===== config.mk =====
export PLATFORM = ihp-sg13g2
export DESIGN_NAME = branch_redirect_unit
export DESIGN_NICKNAME = d
export VERILOG_FILES = /design/src/rtl/branch_redirect_unit.sv
export SDC_FILE = /design/constraint.sdc
export NUM_CORES = 1
export LEC_CHECK = 0
export BUFFER_PORTS_ARGS = -buffer_cell sg13g2_buf_2
export CAP_MARGIN = 5
export CORE_ASPECT_RATIO = 0.75
export CORE_MARGIN = 24
export CORE_UTILIZATION = 39
export DETAILED_ROUTE_END_ITERATION = 8
export GPL_ROUTABILITY_DRIVEN = 0
export PLACE_DENSITY_LB_ADDON = 0.1
export SYNTH_ARGS = -nofsm -noshare
export SYNTH_HDL_FRONTEND = slang
export SYNTH_SLANG_ARGS = --single-unit

===== constraint.sdc =====
create_clock -name CLK -period 4.1 [get_ports CLK]
set_clock_uncertainty 0.2 [all_clocks]
set_input_delay 0.41 -clock CLK [delete_from_list [all_inputs] [get_ports CLK]]
set_output_delay 0.41 -clock CLK [all_outputs]
set_load 0.01 [all_outputs]

===== src/rtl/branch_redirect_unit.sv =====
// branch_redirect_unit: owns the fetch PC, resolves branches/jumps from execute,
// and holds a registered flush for FLUSH_CYCLES cycles after each taken redirect.
// Optional feature macro: BRANCH_STATS_EN adds saturating taken/not-taken counters
// on TAKEN_CNT / NOT_TAKEN_CNT. Without the macro those ports do not exist.
module branch_redirect_unit #(
   parameter int unsigned     XLEN         = 32,
   parameter logic [XLEN-1:0] RESET_PC     = '0,
   parameter int unsigned     FLUSH_CYCLES = 2
) (
   input  logic            CLK,
   input  logic            RST_N,
   input  logic            STALL,
   input  logic            BR_VALID,
   input  logic            JUMP,
   input  logic            JALR,
   input  logic [2:0]      FUNCT3,
   input  logic            EQ,
   input  logic            LT,
   input  logic            LTU,
   input  logic [XLEN-1:0] PC_EX,
   input  logic [XLEN-1:0] IMM,
   input  logic [XLEN-1:0] RS1,
   output logic [XLEN-1:0] PC,
   output logic            FLUSH,
   output logic            BR_TAKEN,
   output logic            MISALIGN
`ifdef BRANCH_STATS_EN
   ,
   output logic [15:0]     TAKEN_CNT,
   output logic [15:0]     NOT_TAKEN_CNT
`endif
);

   typedef enum logic {StRun, StFlush} state_e;

   // Counter loads FLUSH_CYCLES-1 so FLUSH stays high for exactly FLUSH_CYCLES cycles.
   localparam logic [1:0] CntInit = 2'(FLUSH_CYCLES - 1);

   state_e          state_q;
   logic [1:0]      cnt_q;
   logic [XLEN-1:0] pc_q;
   logic            flush_q;
   logic            br_taken_q;
   logic            misalign_q;

   logic            cond;
   logic            in_run;
   logic            take;
   logic            redirect;
   logic            misaligned;
   logic [XLEN-1:0] jalr_sum;
   logic [XLEN-1:0] target;
   logic [XLEN-1:0] pc_inc;

   // Branch condition decode; unused encodings are never taken.
   always_comb begin
      cond = 1'b0;
      case (FUNCT3)
         3'b000:  cond = EQ;
         3'b001:  cond = ~EQ;
         3'b100:  cond = LT;
         3'b101:  cond = ~LT;
         3'b110:  cond = LTU;
         3'b111:  cond = ~LTU;
         default: cond = 1'b0;
      endcase
   end

   // Target selection and take/misalign qualification; wrap-around is silent.
   always_comb begin
      jalr_sum   = RS1 + IMM;
      target     = PC_EX + IMM;
      if (JUMP && JALR) begin
         target = {jalr_sum[XLEN-1:1], 1'b0};
      end
      in_run     = (state_q == StRun);
      // Instructions in execute during a flush are wrong-path, so only RUN may take.
      take       = BR_VALID & in_run & (JUMP | cond);
      misaligned = take & target[1];
      redirect   = take & ~target[1];
      pc_inc     = pc_q + XLEN'(4);
   end

   // PC/flush FSM with registered outputs; redirect beats STALL, STALL beats increment.
   always_ff @(posedge CLK or negedge RST_N) begin
      if (!RST_N) begin
         state_q    <= StRun;
         cnt_q      <= 2'd0;
         pc_q       <= RESET_PC;
         flush_q    <= 1'b0;
         br_taken_q <= 1'b0;
         misalign_q <= 1'b0;
      end else begin
         br_taken_q <= redirect;
         misalign_q <= misaligned;
         case (state_q)
            StRun: begin
               if (redirect) begin
                  pc_q    <= target;
                  cnt_q   <= CntInit;
                  state_q <= StFlush;
                  flush_q <= 1'b1;
               end else if (!STALL) begin
                  pc_q <= pc_inc;
               end
            end
            StFlush: begin
               if (!STALL) begin
                  pc_q <= pc_inc;
               end
               if (cnt_q == 2'd0) begin
                  state_q <= StRun;
                  flush_q <= 1'b0;
               end else begin
                  cnt_q <= cnt_q - 2'd1;
               end
            end
         endcase
      end
   end

   assign PC       = pc_q;
   assign FLUSH    = flush_q;
   assign BR_TAKEN = br_taken_q;
   assign MISALIGN = misalign_q;

`ifdef BRANCH_STATS_EN
   logic [15:0] taken_cnt_q;
   logic [15:0] not_taken_cnt_q;
   logic        not_taken_ev;

   // A resolved conditional branch in RUN whose condition is false.
   assign not_taken_ev = BR_VALID & in_run & ~JUMP & ~cond;

   // Saturating statistics counters.
   always_ff @(posedge CLK or negedge RST_N) begin
      if (!RST_N) begin
         taken_cnt_q     <= 16'd0;
         not_taken_cnt_q <= 16'd0;
      end else begin
         if (redirect && (taken_cnt_q != 16'hFFFF)) begin
            taken_cnt_q <= taken_cnt_q + 16'd1;
         end
         if (not_taken_ev && (not_taken_cnt_q != 16'hFFFF)) begin
            not_taken_cnt_q <= not_taken_cnt_q + 16'd1;
         end
      end
   end

   assign TAKEN_CNT     = taken_cnt_q;
   assign NOT_TAKEN_CNT = not_taken_cnt_q;
`endif

endmodule


==> impl_metrics.ini <==
[route]
viasPerCell = 6.00
first_pass_iters = 4
drc_errors = 0
wl_per_cell_um = 25.3
vias = 5763
drt_iter0_drc = 293
antenna_left = 0
routed_wirelength_mm = 24.3

[floorplanning]
io_pins = 143
rows = 35
n_tap_cell = 0
fp.dieH_um = 184
die_w_um = 229
die_area_um2 = 42300
core_um2 = 24000
initial_core_util_pct = 40.1

[setup_path]
critPathArrivalTime_ns = 2.93
cpMaxStageDelayCell = a221oi_1
critPathLaunchType = primary input
path_buf_inv = 1
worstPathCellList = buf_2, a22oi_1, o21ai_1, a21oi_1, o21ai_1, a221oi_1, a221oi_1, o21ai_1, nand3_1, a21oi_1, a21oi_2, a22oi_1, xnor2_1, a221oi_1
worst_path_largest_cell_delay_ns = 0.46
crit_type = in2reg
required_ns = 3.92
cp_top_family = compound AO/OA/AOI/OAI gates
crit_fanout = 6
end_kind = flop

[timing]
finalHoldViolCount = 0
rsz0062_at_grt = no
fanout_violations = 0
final-setup-viol-count = 0
drv_slew = 0
relSlewSlack_pct = 81.1
period_minus_slack_ns = 3.11
finalCritPeriodShare_pct = 75.9
tightest_slew_ns = 0.473
tns_ns = 0
timing.fmax_mhz = 321

[cts]
numCtsBuffers = 9
ctsRootBufferMaster = buf_8
path_clk_slew_ns = 0.03
cts_buffer_depth = 2
clock_latency_ns = 0.17
cts_tree = done
postCtsSetupBuffers = 0
hold_buffers = 0
cts.sinks = 37
cts_resized = 0
htreeDepth = 3

[pwr]
p_per_area_nw_per_um2 = 165
p_leak_nw = 849
max-vdd-ir-drop_v = 0.00196

[synthesis]
syn_area_um2 = 9630
ys_seq_elements = 37
ys_seq_area_share_pct = 18.8
synth-main-ff-cell = dfrbpq_1
ys_warn_count = 1
syn_nets = 951
syn_inst = 843
ys_types = 35
synth_area_per_cell_um2 = 11.4

[finish]
syn2layout_area_growth_pct = 12.5
nets = 1067
drive_gt1_share_pct = 16.1
post-route-cell-area_um2 = 10800
n_antenna_cell = 0

[grt]
grt_max_degree = 9
grt_pass1_vias = 6078
overflow = 0
grt_pass1_wl_mm = 38.0
track_usage_pct = 7.61
antenna_found_initial = 0

[status]
outcome = completed

[flow_run]
drv_cap = 0

[placed_design]
port-buffer-count = 141
dp_hpwl_mm = 20.7
postPlaceCellArea_um2 = 10600

[min_path]
hold_class = reg2reg
path summary, 6_finish.rpt:
path	start	slack (ns)	cells past startpoint	endpoint
setup / recovery	IMM[0]	0.99	14	PC[31]
hold / removal	FLUSH	0.09	2	FLUSH
setup reg to reg	PC[2]	1.25	12	PC[30]
hold reg to reg	FLUSH	0.09	2	FLUSH
max in group asynchronous	RST_N	2.68	4	cnt_q[0]
min in group asynchronous	RST_N	0.29	1	PC[8]
state kept, by name, indices dropped and copies added, names as in the netlist:
name,count
state_q,1
FLUSH,1
cnt_q,2
MISALIGN,1
BR_TAKEN,1
PC,31
routing by layer:
layer / routed length (µm) / vias to the layer above / GRT usage, %
Metal1: - / 3131 / -
Metal2: 11400 / 2582 / 16.1
Metal3: 12600 / 50 / 14.5
Metal4: 286 / 0 / 0
Metal5: 0 / - / 0
cell usage after synthesis, types with 2 or more instances:
cell,number,area share [%]
nor2_1,92,6.9
nand2_1,86,6.5
a21oi_1,79,7.4
xnor2_1,78,12
o21ai_1,77,7.3
buf_1,65,4.9
inv_1,42,2.4
nand3_1,41,3.9
dfrbpq_1,37,19
nor3_1,35,3.3
xor2_1,34,5.1
a21o_1,22,2.9
a221oi_1,21,3.2
and2_1,16,1.5
a22oi_1,14,1.6
or2_1,14,1.3
nor4_1,13,1.5
nand3b_1,12,1.6
nand4_1,12,1.4
nor2b_1,11,1.0
and4_1,7,1.1
buf_2,7,0.66
and3_1,6,0.79
nand2b_1,4,0.38
mux2_1,3,0.57
or3_1,3,0.40
buf_4,2,0.30
nor2_2,2,0.23
or4_1,2,0.30
area by class of cell:
type                    instances  area (µm²)
flip-flops and latches         37        1810
clock inverters                 3        16.3
repair buffers                180        1560
inverters                      42         229
fillers                      1623       13200
multi-input cells             688        7000
clock buffers                   9         212
tie cells                       1        7.26
power breakdown:
group	switching [mW]	internal (mW)
logic	0.384	0.326
clock network	0.103	0.163
registers	0.101	0.709
total	0.589	1.20
worst min-delay path: stages (launching register included):
cell and delay, ns:
dfrbpq_1 0.17, inv_1 0.03, a21oi_1 0.05
metrics by stage:
step	power, mW	setup slack (ns)	util, %	hold WS, ns	instances
CTS	1.81	0.959	45.1	0.0950	960
floorplan	1.25	1.45	-	0.0618	843
global route	1.92	0.682	45.1	0.113	960
global placement	1.53	0.840	44.2	0.0848	948
detailed placement	1.53	0.776	44.2	0.0822	948
finish	1.79	0.989	45.1	0.0901	960
cell usage in the layout, fill, tap and decap left out, types with 9 or more instances in the layout:
| master | netlist | layout |
|---|---|---|
| a21o_1 | 22 | 22 |
| a21oi_1 | 79 | 79 |
| a221oi_1 | 21 | 21 |
| a22oi_1 | 14 | 14 |
| and2_1 | 16 | 16 |
| buf_1 | 65 | 39 |
| buf_2 | 7 | 141 |
| buf_8 | 1 | 9 |
| dfrbpq_1 | 37 | 37 |
| inv_1 | 42 | 45 |
| nand2_1 | 86 | 86 |
| nand3_1 | 41 | 41 |
| nand3b_1 | 12 | 12 |
| nand4_1 | 12 | 12 |
| nor2_1 | 92 | 92 |
| nor2b_1 | 11 | 11 |
| nor3_1 | 35 | 35 |
| nor4_1 | 13 | 13 |
| o21ai_1 | 77 | 77 |
| or2_1 | 14 | 14 |
| xnor2_1 | 78 | 78 |
| xor2_1 | 34 | 34 |
cells by family after synthesis:
group,synth area share [%]
buffers and inverters,8.48
multiplexers,0.961
XOR/XNOR,16.9
other,0.0753
AO/OA/AOI/OAI,22.5
AND/OR/NAND/NOR,32.3
flip-flops,18.8
Note: power is estimated with default switching activity, not from simulation.
